File: src/rtl/count_match_irq.sv
// count_match_irq: three Wishbone-programmed count comparators with sticky IRQs.
// Optional CAPTURE register built when COUNT_MATCH_IRQ_CAPTURE_EN is defined.
module count_match_irq #(
  parameter int unsigned BITS      = 30,
  parameter logic [31:0] BASE_ADDR = 32'h3000_0020
) (
  input  logic            wb_clk_i,
  input  logic            wb_rst_i,
  input  logic            wbs_cyc_i,
  input  logic            wbs_stb_i,
  input  logic            wbs_we_i,
  input  logic [3:0]      wbs_sel_i,
  input  logic [31:0]     wbs_dat_i,
  input  logic [31:0]     wbs_adr_i,
  output logic            wbs_ack_o,
  output logic [31:0]     wbs_dat_o,
  input  logic [BITS-1:0] count,
  output logic [2:0]      user_irq
);

  localparam logic [2:0] OFF_CMP0 = 3'd0;
  localparam logic [2:0] OFF_CMP1 = 3'd1;
  localparam logic [2:0] OFF_CMP2 = 3'd2;
  localparam logic [2:0] OFF_CTRL = 3'd3;
  localparam logic [2:0] OFF_STAT = 3'd4;
  localparam logic [2:0] OFF_CAPT = 3'd5;

  logic [BITS-1:0] r_cmp0;
  logic [BITS-1:0] r_cmp1;
  logic [BITS-1:0] r_cmp2;
  logic [2:0]      r_ie;
  logic            r_gie;
  logic [2:0]      r_status;
  logic [2:0]      r_eq_q;
  logic            r_ack;
  logic [31:0]     r_dat;

  logic            w_hit_win;
  logic            w_valid;
  logic            w_fire;
  logic            w_wr;
  logic [2:0]      w_off;
  logic [31:0]     w_bmask;
  logic [BITS-1:0] w_mask;
  logic [BITS-1:0] w_wdat;
  logic [2:0]      w_eq;
  logic [2:0]      w_hit;
  logic [2:0]      w_w1c;
  logic [31:0]     w_rdata;
  logic            w_unused;

  assign w_hit_win = wbs_adr_i[31:5] == BASE_ADDR[31:5];
  assign w_valid   = wbs_cyc_i & wbs_stb_i & w_hit_win;
  // the cycle that raises ack is the one that reads and writes
  assign w_fire    = w_valid & ~r_ack;
  assign w_wr      = w_fire & wbs_we_i;
  assign w_off     = wbs_adr_i[4:2];

  assign w_bmask = {{8{wbs_sel_i[3]}}, {8{wbs_sel_i[2]}},
                    {8{wbs_sel_i[1]}}, {8{wbs_sel_i[0]}}};
  assign w_mask  = w_bmask[BITS-1:0];
  assign w_wdat  = wbs_dat_i[BITS-1:0] & w_mask;

  assign w_eq[0] = count == r_cmp0;
  assign w_eq[1] = count == r_cmp1;
  assign w_eq[2] = count == r_cmp2;
  assign w_hit   = w_eq & ~r_eq_q;

  assign w_w1c = (w_wr && w_off == OFF_STAT && wbs_sel_i[0])
               ? wbs_dat_i[2:0] : 3'b000;

  assign w_unused = &{1'b0, wbs_adr_i[1:0], wbs_dat_i[31:BITS]};

`ifdef COUNT_MATCH_IRQ_CAPTURE_EN
  logic [BITS-1:0] r_capture;

  // latest count seen on a CMP0 rising match
  always_ff @(posedge wb_clk_i) begin
    if (wb_rst_i) begin
      r_capture <= '0;
    end else if (w_hit[0]) begin
      r_capture <= count;
    end
  end
`endif

  // register read mux, pre-write values
  always_comb begin
    w_rdata = 32'h0;
    case (w_off)
      OFF_CMP0: w_rdata = {{(32-BITS){1'b0}}, r_cmp0};
      OFF_CMP1: w_rdata = {{(32-BITS){1'b0}}, r_cmp1};
      OFF_CMP2: w_rdata = {{(32-BITS){1'b0}}, r_cmp2};
      OFF_CTRL: w_rdata = {28'h0, r_gie, r_ie};
      OFF_STAT: w_rdata = {29'h0, r_status};
`ifdef COUNT_MATCH_IRQ_CAPTURE_EN
      OFF_CAPT: w_rdata = {{(32-BITS){1'b0}}, r_capture};
`else
      OFF_CAPT: w_rdata = 32'h0;
`endif
      default:  w_rdata = 32'h0;
    endcase
  end

  // bus handshake and registered read data
  always_ff @(posedge wb_clk_i) begin
    if (wb_rst_i) begin
      r_ack <= 1'b0;
      r_dat <= 32'h0;
    end else begin
      r_ack <= w_fire;
      r_dat <= w_fire ? w_rdata : 32'h0;
    end
  end

  // compare values, byte-lane writes
  always_ff @(posedge wb_clk_i) begin
    if (wb_rst_i) begin
      r_cmp0 <= '0;
      r_cmp1 <= '0;
      r_cmp2 <= '0;
    end else if (w_wr) begin
      if (w_off == OFF_CMP0) r_cmp0 <= (r_cmp0 & ~w_mask) | w_wdat;
      if (w_off == OFF_CMP1) r_cmp1 <= (r_cmp1 & ~w_mask) | w_wdat;
      if (w_off == OFF_CMP2) r_cmp2 <= (r_cmp2 & ~w_mask) | w_wdat;
    end
  end

  // interrupt enables
  always_ff @(posedge wb_clk_i) begin
    if (wb_rst_i) begin
      r_ie  <= 3'b000;
      r_gie <= 1'b0;
    end else if (w_wr && w_off == OFF_CTRL && wbs_sel_i[0]) begin
      r_ie  <= wbs_dat_i[2:0];
      r_gie <= wbs_dat_i[3];
    end
  end

  // edge detect; reset high so a standing match does not fire
  always_ff @(posedge wb_clk_i) begin
    if (wb_rst_i) begin
      r_eq_q <= 3'b111;
    end else begin
      r_eq_q <= w_eq;
    end
  end

  // sticky status, a new hit beats a same-cycle clear
  always_ff @(posedge wb_clk_i) begin
    if (wb_rst_i) begin
      r_status <= 3'b000;
    end else begin
      r_status <= (r_status & ~w_w1c) | w_hit;
    end
  end

  // reset kills an in-flight ack immediately
  assign wbs_ack_o = r_ack & ~wb_rst_i;
  assign wbs_dat_o = wbs_ack_o ? r_dat : 32'h0;
  assign user_irq  = r_status & r_ie & {3{r_gie}};

endmodule

File: config.mk
export PLATFORM = ihp-sg13g2
export DESIGN_NAME = count_match_irq
export DESIGN_NICKNAME = d
export VERILOG_FILES = /design/src/rtl/count_match_irq.sv
export SDC_FILE = /design/constraint.sdc
export NUM_CORES = 1
export LEC_CHECK = 0
export BUFFER_PORTS_ARGS = -buffer_cell sg13g2_buf_2
export CORE_MARGIN = 20
export CORE_UTILIZATION = 40
export CTS_CLUSTER_DIAMETER = 60
export DETAILED_ROUTE_END_ITERATION = 6
export HOLD_SLACK_MARGIN = 0.12
export PLACE_DENSITY = 0.7
export RECOVER_POWER = 100
export SYNTH_ARGS = -nofsm -noshare
export SYNTH_HDL_FRONTEND = slang
export SYNTH_SLANG_ARGS = --single-unit
File: constraint.sdc
create_clock -name wb_clk_i -period 1.15 [get_ports wb_clk_i]
set_input_delay 0.0575 -clock wb_clk_i [delete_from_list [all_inputs] [get_ports wb_clk_i]]
set_output_delay 0.0575 -clock wb_clk_i [all_outputs]
set_load 0.02 [all_outputs]
==> results of run 1 <==
-- registers in the layout, indices dropped and copies added, names as in the netlist --
register	count
r_cmp1	30
r_ie	3
r_gie	1
r_cmp2	30
r_status	3
r_eq_q	3
r_ack	1
r_dat	30
r_cmp0	30
-- cells in the final DEF, fill, tap and decap left out, types with 2 or more instances in the layout --
master         netlist  layout
nand3_1              6       6
buf_8                9      70
inv_1                2       5
buf_4                8       8
nand3b_1             5       5
xnor2_1             90      90
and3_1               4       4
nor2b_1              2       2
dlygate4sd3_1        0      55
nor4_1               9       5
a21oi_1            101     100
buf_1               54     166
nand4_1            117     117
a22oi_1             28      28
a21o_1               3       3
dfrbpq_1           131     131
tiehi                1     131
nor2_1              13       5
tielo                1       2
buf_2                8     156
o21ai_1            103     103
nor3_1               2       2
nor2b_2              2       2
nand2b_1             5       5
nor4_2               2       6
and2_1              42      42
buf_16               6      31
nand2_1             13      13
mux2_1              28      28
nor2_2              19      27
-- stage by stage --
step	area, um^2	hold slack, ns	instances	TNS (ns)
after floorplan	15100	0.173	951	-1.72
after global placement	17300	0.260	1225	-24.10
after detailed placement	17300	0.263	1226	-29.09
after CTS	20200	0.124	1350	-28.77
after global routing	20800	0.134	1355	-42.69
final	20800	0.129	1355	-25.82
-- worst reg2reg max path, delay by kind of cell, from the launching register on --
family | cells | stage delay, ns
buf+inv | 4 | 0.32
flops | 1 | 0.17
compound gates | 1 | 0.10
simple gates | 4 | 0.75
-- logic make-up (layout without fill, tap and decap cells) --
logic type | count (synthesis) | in the layout | share of synthesized area
simple gates | 246 | 246 | 0.180
compound gates | 235 | 235 | 0.156
flops | 131 | 131 | 0.456
xor+xnor | 90 | 90 | 0.0928
buf+inv | 87 | 491 | 0.0764
mux | 29 | 29 | 0.0388
other cells | 2 | 133 | 0.00103
-- timing repair --
action | in CTS | in global routing
setup buffers | 17 | 8
gates resized for setup | 43 | 45
hold buffers | 55 | 0
endpoints found under the hold margin | 112 | 0
pin swaps | 100 | 76
endpoints found under the setup margin | 155 | 162
-- routing by layer --
layer / up-vias / GRT usage / wire (um)
Metal1: 4074 / - / -
Metal2: 3840 / 0.254 / 20500
Metal4: 18 / 0.00417 / 2570
Metal5: - / 0.000403 / 197
Metal3: 398 / 0.160 / 17500
-- worst paths after layout --
kind / start / endpoint / slack [ns] / cells after the start
max: r_ack / r_cmp0[14] / -0.30 / 9
min: count[17] / r_status[2] / 0.13 / 6
max reg2reg: r_ack / r_cmp0[14] / -0.30 / 9
min reg2reg: r_ie[2] / r_ie[2] / 0.32 / 2
-- where the power goes --
group / internal (mW) / switching (mW)
Sequential: 6.18 / 0.000644
Clock: 4.13 / 1.74
Combinational: 0.338 / 0.422
-- final cells by class --
class | instances | area [um^2]
repair buffers | 437 | 5190
multi-input cells | 600 | 6660
inverters | 2 | 10.9
tie cells | 133 | 965
flip-flops and latches | 131 | 6420
clock buffers | 49 | 1500
fillers | 1721 | 13200
clock inverters | 3 | 16.3
==> tab_implementation.tex, run 1 <==
\begin{tabular}{lr}
\hline
Metric & Value \\
\hline
\multicolumn{2}{l}{\textbf{Outcome}} \\
Outcome & finished, violations left \\
Violations in the final reports & fanout limit, setup timing \\
\multicolumn{2}{l}{\textbf{Power and ir drop}} \\
Peak supply drop & 8.33 mV \\
Standby leakage power & 995 nW \\
PD cells & 617 mW/mm\^{}2 \\
Total power & 12.8 mW \\
\multicolumn{2}{l}{\textbf{Drt}} \\
Remaining routing DRC violations & 0 \\
Antenna Nets Post-Route & 0 \\
Vias & 8330 \\
WL per Instance & 30.1 um \\
Final WL & 40800 um \\
Starting DRT DRC Count & 751 \\
Per-cell via count in the routed design & 6.15 \\
Detailed-routing iteration count for the pre-antenna-repair pass & 5 \\
\multicolumn{2}{l}{\textbf{Worst setup path}} \\
Kind of launch point of the worst setup path & register \\
Cell type group with the largest total delay on the critical path & simple AND/OR/NAND/NOR gates \\
Data arrival, critical path & 1.70 ns \\
Worst Setup End Kind & register \\
Critical path buffers and inverters & 4 \\
Worst-path fanout max & 8 \\
Setup Crit Path Kind & reg2reg \\
List of cells traversed by the critical path & or4\_1 -> nor4\_2 -> and4\_2 -> buf\_16 -> buf\_8 -> buf\_16 -> buf\_8 -> nand4\_1 -> a21oi\_1 \\
Crit-path slowest cell & and4\_2 \\
Delay of the slowest cell on the worst path & 0.26 ns \\
CP Data Required Time & 1.39 ns \\
\multicolumn{2}{l}{\textbf{Floorplan}} \\
Height of the die & 228 um \\
Taps Inserted & 0 \\
I/O pin count & 139 \\
Number of rows created at floorplan & 48 \\
Area of the die & 0.0518 mm\^{}2 \\
Floorplan core area & 0.0340 mm\^{}2 \\
Initial standard-cell utilization of the core & 0.415 \\
Horizontal extent of the die & 228 um \\
\multicolumn{2}{l}{\textbf{Final layout}} \\
\# diodes & 0 \\
Final net count & 1457 \\
Core Util, Final & 0.611 \\
Layout cell share with drive strength beyond 1 & 0.224 \\
Synth-to-Final Area Change & 47.4\% \\
\multicolumn{2}{l}{\textbf{STA}} \\
Number of max-fanout violations in the final report & 1 \\
Upper clock frequency limit & 688 MHz \\
Setup repair after global routing missed its margin & yes \\
Hold violation total from the final report & 0 \\
Worst relative slew slack & 0.881 \\
Total setup violations reported at the end of the flow & 142 \\
Slew Viols, Final & 0 \\
Clock period minus final worst setup slack & 1.45 ns \\
Fin crit share & 1.26 \\
Tightest Pin Transition & 0.297 ns \\
Worst setup skew after layout & 0.0102 ns \\
Final Worst Setup Slack & -0.302 ns \\
\multicolumn{2}{l}{\textbf{Global routing}} \\
Global-route wire length before repair & 59400 um \\
Global route total overflow & 0 \\
Number of global-route vias before repair & 8389 \\
Combined global-route utilization of all metal layers & 0.102 \\
Largest net degree at the start of global routing & 17 \\
Initial antenna violation count & 0 \\
\multicolumn{2}{l}{\textbf{Synthesis}} \\
Number of instances in the synthesized netlist & 820 \\
Commonest cells in the synthesized netlist & 131 x dfrbpq\_1, 117 x nand4\_1, 103 x o21ai\_1, 101 x a21oi\_1, 90 x xnor2\_1 \\
Cell accounting for the most synthesized area & dfrbpq\_1 \\
Mean Syn Cell Area & 17.2 um\^{}2 \\
Most frequently used cell type in the post-synthesis netlist & dfrbpq\_1 \\
Share of synthesized area occupied by flip-flops and latches & 0.456 \\
Post-synthesis instance area & 0.0141 mm\^{}2 \\
Synth warn & 1 \\
Top cell type's share of synthesized area & 0.456 \\
Count of distinct cell types in the synthesized netlist & 35 \\
Post-synthesis sequential element count & 131 \\
Most used flip-flop cell after synthesis & dfrbpq\_1 \\
Most area-consuming cells after synthesis & dfrbpq\_1 46\%, xnor2\_1 9.3\%, nand4\_1 9.0\% \\
\multicolumn{2}{l}{\textbf{CTS}} \\
Master cell of the clock root buffer & buf\_8 \\
Clock latency at the later pin of the worst-skew pair & 0.38 ns \\
Clock edge transition at the registers on the reported setup and hold paths & 0.03 ns \\
CTS tree & built \\
CTS HTree Levels & 5 \\
Number of sinks on the clock net & 131 \\
Total clock buffers created by CTS & 49 \\
Maximum root-to-sink buffer count & 3 \\
\multicolumn{2}{l}{\textbf{Placed design}} \\
Port Buffer Count & 132 \\
Worst slack at placement & -0.280 ns \\
RD Place Congestion & 0.521 \\
Hpwl dp & 30800 um \\
\multicolumn{2}{l}{\textbf{Worst hold path}} \\
Hold WC Path Type & in2reg \\
\multicolumn{2}{l}{\textbf{Flow run}} \\
MaxCap Viol Count & 0 \\
\hline
\end{tabular}
Power figures use the tool's default switching activity.
==> run 2: changes to the inputs <==
Settings changed: ABC_AREA set to 1, PLACE_DENSITY 0.7 to 0.67.
Clock period 1.15 ns to 1.35 ns, I/O delays scaled along.
==> run 2 against run 1 <==
  * The flow finishes with violations (fanout limit)
  * Non-clock buffer count shrank 165
  * Via count shrank 9.5%
  * Synthesized cell count grew 26%
  * Sequential share of layout area grew 3.1 points
  * First-iteration DRC count shrank 47%
  * Wire length shrank 13%
  * Die area grew 0.86%
  * Power shrank 16%
  * Clock power shrank 15%
  * Largest power group unchanged
  * Highest routed layer unchanged
==> tab_implementation.tex, run 2 <==
\begin{tabular}{lr}
\hline
Metric & Value \\
\hline
\multicolumn{2}{l}{\textbf{Outcome}} \\
Outcome & finished, violations left \\
Violations in the final reports & fanout limit \\
\multicolumn{2}{l}{\textbf{Floorplan}} \\
Taps Inserted & 0 \\
Area of the die & 0.0523 mm\^{}2 \\
Initial standard-cell utilization of the core & 0.408 \\
Number of rows created at floorplan & 49 \\
Height of the die & 229 um \\
I/O pin count & 139 \\
Floorplan core area & 0.0349 mm\^{}2 \\
Horizontal extent of the die & 229 um \\
\multicolumn{2}{l}{\textbf{Synthesis}} \\
Post-synthesis instance area & 0.0142 mm\^{}2 \\
Most used flip-flop cell after synthesis & dfrbpq\_1 \\
Mean Syn Cell Area & 13.7 um\^{}2 \\
Post-synthesis sequential element count & 131 \\
Share of synthesized area occupied by flip-flops and latches & 0.451 \\
Commonest cells in the synthesized netlist & 227 x nor2\_1, 213 x nand2\_1, 131 x dfrbpq\_1, 79 x inv\_1, 52 x a22oi\_1 \\
Most area-consuming cells after synthesis & dfrbpq\_1 45\%, nor2\_1 12\%, nand2\_1 11\% \\
Count of distinct cell types in the synthesized netlist & 30 \\
Cell accounting for the most synthesized area & dfrbpq\_1 \\
Number of instances in the synthesized netlist & 1035 \\
Synth warn & 1 \\
Top cell type's share of synthesized area & 0.451 \\
Most frequently used cell type in the post-synthesis netlist & nor2\_1 \\
\multicolumn{2}{l}{\textbf{Placed design}} \\
Port Buffer Count & 132 \\
RD Place Congestion & 0.529 \\
Hpwl dp & 28800 um \\
\multicolumn{2}{l}{\textbf{STA}} \\
Worst setup skew after layout & 0.0153 ns \\
Setup Total Neg Slack & 0 ns \\
Hold violation total from the final report & 0 \\
Upper clock frequency limit & 766 MHz \\
Total setup violations reported at the end of the flow & 0 \\
Slew Viols, Final & 0 \\
Fin crit share & 0.967 \\
Worst relative slew slack & 0.878 \\
Clock period minus final worst setup slack & 1.31 ns \\
Number of max-fanout violations in the final report & 1 \\
Tightest Pin Transition & 0.306 ns \\
Setup repair after global routing missed its margin & yes \\
\multicolumn{2}{l}{\textbf{Worst setup path}} \\
Kind of launch point of the worst setup path & primary input \\
Critical path buffers and inverters & 5 \\
Crit-path slowest cell & dlygate4sd3\_1 \\
Worst Setup End Kind & register \\
Delay of the slowest cell on the worst path & 0.36 ns \\
Data arrival, critical path & 1.56 ns \\
Worst-path fanout max & 8 \\
CP Data Required Time & 1.60 ns \\
Most common cell on crit path & buf\_1 \\
Cell type group with the largest total delay on the critical path & buffers and inverters \\
List of cells traversed by the critical path & dlygate4sd3\_1 -> buf\_1 -> inv\_1 -> nor3\_1 -> buf\_1 -> nand3\_1 -> buf\_1 -> nor2\_1 -> nor2\_2 \\
Setup Crit Path Kind & in2reg \\
\multicolumn{2}{l}{\textbf{Drt}} \\
Antenna Nets Post-Route & 0 \\
Vias & 7535 \\
Remaining routing DRC violations & 0 \\
Detailed-routing iteration count for the pre-antenna-repair pass & 4 \\
Starting DRT DRC Count & 400 \\
Final WL & 35500 um \\
Per-cell via count in the routed design & 5.25 \\
WL per Instance & 24.7 um \\
\multicolumn{2}{l}{\textbf{Power and ir drop}} \\
Total power & 10.7 mW \\
PD cells & 569 mW/mm\^{}2 \\
Peak supply drop & 9.90 mV \\
Standby leakage power & 1100 nW \\
\multicolumn{2}{l}{\textbf{Final layout}} \\
Final net count & 1538 \\
Layout cell share with drive strength beyond 1 & 0.178 \\
Leading cell type in the layout, fill and taps excluded & nor2\_1 \\
\# diodes & 0 \\
Commonest cells after routing, fill and taps aside & 226 x nor2\_1, 213 x nand2\_1, 145 x buf\_2 \\
Synth-to-Final Area Change & 32.6\% \\
\multicolumn{2}{l}{\textbf{Global routing}} \\
Combined global-route utilization of all metal layers & 0.0903 \\
Initial antenna violation count & 0 \\
Global route total overflow & 0 \\
Largest net degree at the start of global routing & 17 \\
Global-route wire length before repair & 52400 um \\
Number of global-route vias before repair & 7616 \\
\multicolumn{2}{l}{\textbf{CTS}} \\
Number of sinks on the clock net & 131 \\
Clock latency at the later pin of the worst-skew pair & 0.38 ns \\
Maximum root-to-sink buffer count & 3 \\
Clock edge transition at the registers on the reported setup and hold paths & 0.03 ns \\
CTS HTree Levels & 5 \\
Total clock buffers created by CTS & 49 \\
CTS tree & built \\
Master cell of the clock root buffer & buf\_8 \\
\multicolumn{2}{l}{\textbf{Worst hold path}} \\
Hold WC Path Type & in2reg \\
\multicolumn{2}{l}{\textbf{Flow run}} \\
MaxCap Viol Count & 0 \\
\hline
\end{tabular}
==> run 2: changes by cell type in the layout (fill, tap and decap cells not counted), moves of 39 or more <==
cell / change
nand2b_1: +46
and2_1: -39
nor2_1: +221
xnor2_1: -61
nand2_1: +200
nand4_1: -110
nor2b_1: +39
a21oi_1: -82
o21ai_1: -99
inv_1: +76
buf_1: -98
==> run 2: layer usage <==
layer	global-route usage	routed length, um
Metal2	0.212	16900
Metal3	0.154	16900
Metal5	0	18
Metal4	0.00110	1690
==> run 2: final timing paths <==
| path | start | end | slack (ns) | cells past startpoint |
|---|---|---|---|---|
| max reg2reg | r_cmp0[2] | r_eq_q[0] | 0.05 | 6 |
| min reg2reg | r_eq_q[2] | r_status[2] | 0.32 | 2 |
| max | wbs_adr_i[3] | r_cmp2[26] | 0.04 | 9 |
| min | count[20] | r_status[0] | 0.15 | 6 |
==> run 2: repair_timing <==
item,CTS,global route
endpoints found under the hold margin,105,3
setup endpoints to repair,0,47
setup buffers,0,4
resized for setup,0,11
hold buffers,46,3
==> run 2: cell families after synthesis <==
| kind of cell | after synthesis | synth area share |
|---|---|---|
| AO/OA/AOI/OAI | 83 | 0.0625 |
| other | 2 | 0.00102 |
| buffers and inverters | 133 | 0.0743 |
| XOR/XNOR | 50 | 0.0510 |
| flip-flops | 131 | 0.451 |
| AND/OR/NAND/NOR | 636 | 0.360 |
==> run 2: report_power, final <==
group	switching (mW)	internal [mW]	total, mW
registers	0.000539	5.26	5.26
clock network	1.45	3.51	4.97
logic	0.277	0.221	0.499
==> run 2: cell type report <==
| cell class | instances | area, um^2 |
|---|---|---|
| clock inverter | 3 | 16.3 |
| timing repair buffer | 272 | 2790 |
| inverter | 79 | 432 |
| fill | 2085 | 16000 |
| clock buffer | 49 | 1500 |
| sequential | 131 | 6420 |
| multi-input combinational | 769 | 6740 |
| tie | 133 | 965 |
==> run 2: per-stage QoR <==
step	util	hold WS [ns]	setup slack, ns	area (um^2)	cells
2_1_floorplan	-	0.186	0.270	15200	1166
3_3_place_gp	0.473	0.266	0.0235	16500	1328
3_5_place_dp	0.474	0.268	-0.0275	16500	1331
4_1_cts	0.539	0.125	0.0161	18800	1429
5_1_grt	0.541	0.121	-0.0226	18900	1436
6_report	0.541	0.149	0.0440	18900	1436
==> run 2: worst reg2reg max path, delay by kind of cell (launching register included) <==
| kind | cells | stage delay [ns] |
|---|---|---|
| simple gates | 3 | 0.35 |
| flops | 1 | 0.21 |
| buf+inv | 1 | 0.40 |
| compound gates | 1 | 0.10 |
| xor+xnor | 1 | 0.13 |
==> run 3: changes to the inputs <==
Settings changed: CORE_UTILIZATION 40 to 35, PLACE_DENSITY 0.67 to 0.61.
==> run 3 against run 2 <==
  * The flow still finishes with violations (fanout limit)
  * Register-to-register slack got worse by 0.02 ns
  * Sequential share of layout area increased by 0.24 points
  * Wire length increased by 4.7%
  * Final cell count decreased by 0.21%
  * Sequential power about the same
  * Worst hold slack got worse by 0.0063 ns
  * Global-route usage decreased by 0.75 points
  * Setup slack got worse by 0.013 ns
  * Power about the same
  * Largest cell class unchanged
  * Largest power group unchanged
  * Highest routed layer unchanged
==> tab_implementation.tex, run 3 (same netlist as run 2, synthesis figures left out) <==
\begin{tabular}{lr}
\hline
Metric & Value \\
\hline
\multicolumn{2}{l}{\textbf{Power and ir drop}} \\
Sequential share of power & 0.490 \\
Switching component of the power & 1.74 mW \\
Cell-internal power & 8.99 mW \\
PD cells & 573 mW/mm\^{}2 \\
Clock share of power & 0.464 \\
Switching share of total power & 0.162 \\
Part of the total power dissipated in combinational logic & 0.046 \\
Standby leakage power & 1390 nW \\
Peak supply drop & 33.9 mV \\
\multicolumn{2}{l}{\textbf{Worst setup path}} \\
Delay of the slowest cell on the worst path & 0.39 ns \\
Kind of launch point of the worst setup path & register \\
R2R cell count & 8 \\
Cell count along the critical path & 8 \\
Setup Crit Path Kind & reg2reg \\
List of cells traversed by the critical path & inv\_1 -> nand2\_1 -> o21ai\_1 -> nor2\_1 -> nand4\_1 -> nor2\_2 -> dlygate4sd3\_1 -> a21o\_1 \\
CP Data Required Time & 1.60 ns \\
Critical path buffers and inverters & 2 \\
Worst Setup End Kind & register \\
Crit-path slowest cell & dlygate4sd3\_1 \\
End of the worst register-to-register path & r\_eq\_q[0] \\
Data arrival, critical path & 1.57 ns \\
Launch point of the worst reg-to-reg path & r\_cmp0[17] \\
Worst-path fanout max & 3 \\
Setup slack of the worst register-to-register path & 0.03 ns \\
Cell type group with the largest total delay on the critical path & buffers and inverters \\
\multicolumn{2}{l}{\textbf{Floorplan}} \\
I/O pin count & 139 \\
Floorplan core area & 0.0395 mm\^{}2 \\
Area of the die & 0.0584 mm\^{}2 \\
Number of rows created at floorplan & 52 \\
Height of the die & 242 um \\
Horizontal extent of the die & 242 um \\
Taps Inserted & 0 \\
Initial standard-cell utilization of the core & 0.360 \\
\multicolumn{2}{l}{\textbf{CTS}} \\
Clock edge transition at the registers on the reported setup and hold paths & 0.02 ns \\
Clock latency at the later pin of the worst-skew pair & 0.38 ns \\
Master cell of the clock root buffer & buf\_8 \\
CTS tree & built \\
Total clock buffers created by CTS & 49 \\
CTS HTree Levels & 5 \\
Maximum root-to-sink buffer count & 3 \\
Number of sinks on the clock net & 131 \\
\multicolumn{2}{l}{\textbf{Final layout}} \\
Leading cell type in the layout, fill and taps excluded & nor2\_1 \\
Final net count & 1535 \\
Layout cell share with drive strength beyond 1 & 0.166 \\
Synth-to-Final Area Change & 31.7\% \\
Fill count & 2485 \\
Commonest cells after routing, fill and taps aside & 229 x nor2\_1, 216 x nand2\_1, 132 x buf\_2 \\
\# diodes & 0 \\
\multicolumn{2}{l}{\textbf{Global routing}} \\
Global-route wire length before repair & 53600 um \\
Largest net degree at the start of global routing & 17 \\
Initial antenna violation count & 0 \\
Combined global-route utilization of all metal layers & 0.0829 \\
Number of global-route vias before repair & 7494 \\
Global route total overflow & 0 \\
\multicolumn{2}{l}{\textbf{STA}} \\
Clock period minus final worst setup slack & 1.32 ns \\
Worst relative slew slack & 0.893 \\
Fin crit share & 0.977 \\
Total setup violations reported at the end of the flow & 0 \\
Setup Total Neg Slack & 0 ns \\
Worst setup skew after layout & 0.0166 ns \\
Tightest Pin Transition & 0.268 ns \\
Slew Viols, Final & 0 \\
Hold\_ws & 0.142 ns \\
Upper clock frequency limit & 758 MHz \\
Number of max-fanout violations in the final report & 1 \\
Setup repair after global routing missed its margin & yes \\
Hold violation total from the final report & 0 \\
Final Worst Setup Slack & 0.0308 ns \\
\multicolumn{2}{l}{\textbf{Drt}} \\
Metal3 Wirelength & 17900 um \\
Antenna Nets Post-Route & 0 \\
Routed Metal2 length & 17500 um \\
Vias & 7530 \\
Detailed-routing iteration count for the pre-antenna-repair pass & 5 \\
WL per Instance & 25.9 um \\
Metal4 WL post-DR & 1680 um \\
Remaining routing DRC violations & 0 \\
Per-cell via count in the routed design & 5.25 \\
Starting DRT DRC Count & 393 \\
Final WL & 37100 um \\
\multicolumn{2}{l}{\textbf{Outcome}} \\
Violations in the final reports & fanout limit \\
Outcome & finished, violations left \\
\multicolumn{2}{l}{\textbf{Worst hold path}} \\
Worst Hold End & r\_status[1] \\
Hold WC Path Type & in2reg \\
Hold Crit Start & count[10] \\
Number of stages on the worst hold path & 6 \\
\multicolumn{2}{l}{\textbf{Placed design}} \\
RD Place Congestion & 0.567 \\
Worst slack at placement & -0.0667 ns \\
Hpwl dp & 30200 um \\
Port Buffer Count & 132 \\
\multicolumn{2}{l}{\textbf{Flow run}} \\
MaxCap Viol Count & 0 \\
\hline
\end{tabular}
run 3: changes by cell type in the layout (fill, tap and decap cells not counted), moves of 3 or more:
cell | before | now
buf_2 | 145 | 132
nor2_1 | 226 | 229
nor2_2 | 18 | 15
buf_1 | 68 | 85
nand2_1 | 213 | 216
nand2_2 | 27 | 24
dlygate4sd3_1 | 49 | 43
run 3: power by group through the flow:
stage                     Combinational, mW  Sequential [mW]  Clock, mW
after detailed placement              0.412             5.30          0
after floorplan                       0.182             5.30          0
final                                 0.494             5.26       4.98
after CTS                             0.488             5.26       5.03
after global placement                0.409             5.30          0
after global routing                  0.538             5.26       5.23
run 3: layer usage:
metal   GRT usage  part of all wire  up-vias
Metal5          0           0.00046        -
Metal4    0.00187             0.045        2
Metal3      0.145              0.48      195
Metal2      0.189              0.47     3327
Metal1          -                 -     4006
run 3: worst reg2reg max path: stages (launching register included):
cell	delay (ns)
dfrbpq_2	0.20
inv_1	0.05
nand2_1	0.07
o21ai_1	0.06
nor2_1	0.07
nand4_1	0.15
nor2_2	0.11
dlygate4sd3_1	0.39
a21o_1	0.09
run 3: final cells by class:
type                    instances  area, um^2  area share
multi-input cells             769        6720       0.359
flip-flops and latches        131        6420       0.342
repair buffers                269        2680       0.143
clock buffers                  49        1500      0.0802
tie cells                     133         965      0.0515
inverters                      79         434      0.0231
clock inverters                 3        16.3    0.000871
run 3: worst max path at each step:
stage | to | startpoint
floorplan | r_cmp2[22] | wbs_adr_i[31]
global placement | r_cmp1[16] | wbs_adr_i[31]
detailed placement | r_cmp1[29] | wbs_adr_i[24]
CTS | r_cmp1[29] | r_ack
global route | r_eq_q[0] | r_cmp0[17]
finish | r_eq_q[0] | r_cmp0[17]
run 3: stage by stage:
stage / instance area (um^2) / total power [mW] / std cells / util
after floorplan: 15200 / 5.48 / 1166 / -
after global placement: 16500 / 5.71 / 1329 / 0.417
after detailed placement: 16500 / 5.71 / 1329 / 0.417
after CTS: 18700 / 10.8 / 1424 / 0.473
after global routing: 18700 / 11.0 / 1433 / 0.474
final: 18700 / 10.7 / 1433 / 0.474
run 3: repair_timing:
action	CTS	global route
hold endpoints to repair	106	0
hold buffers	43	0
setup buffers	0	9
gates resized for setup	0	18
setup endpoints to repair	0	64
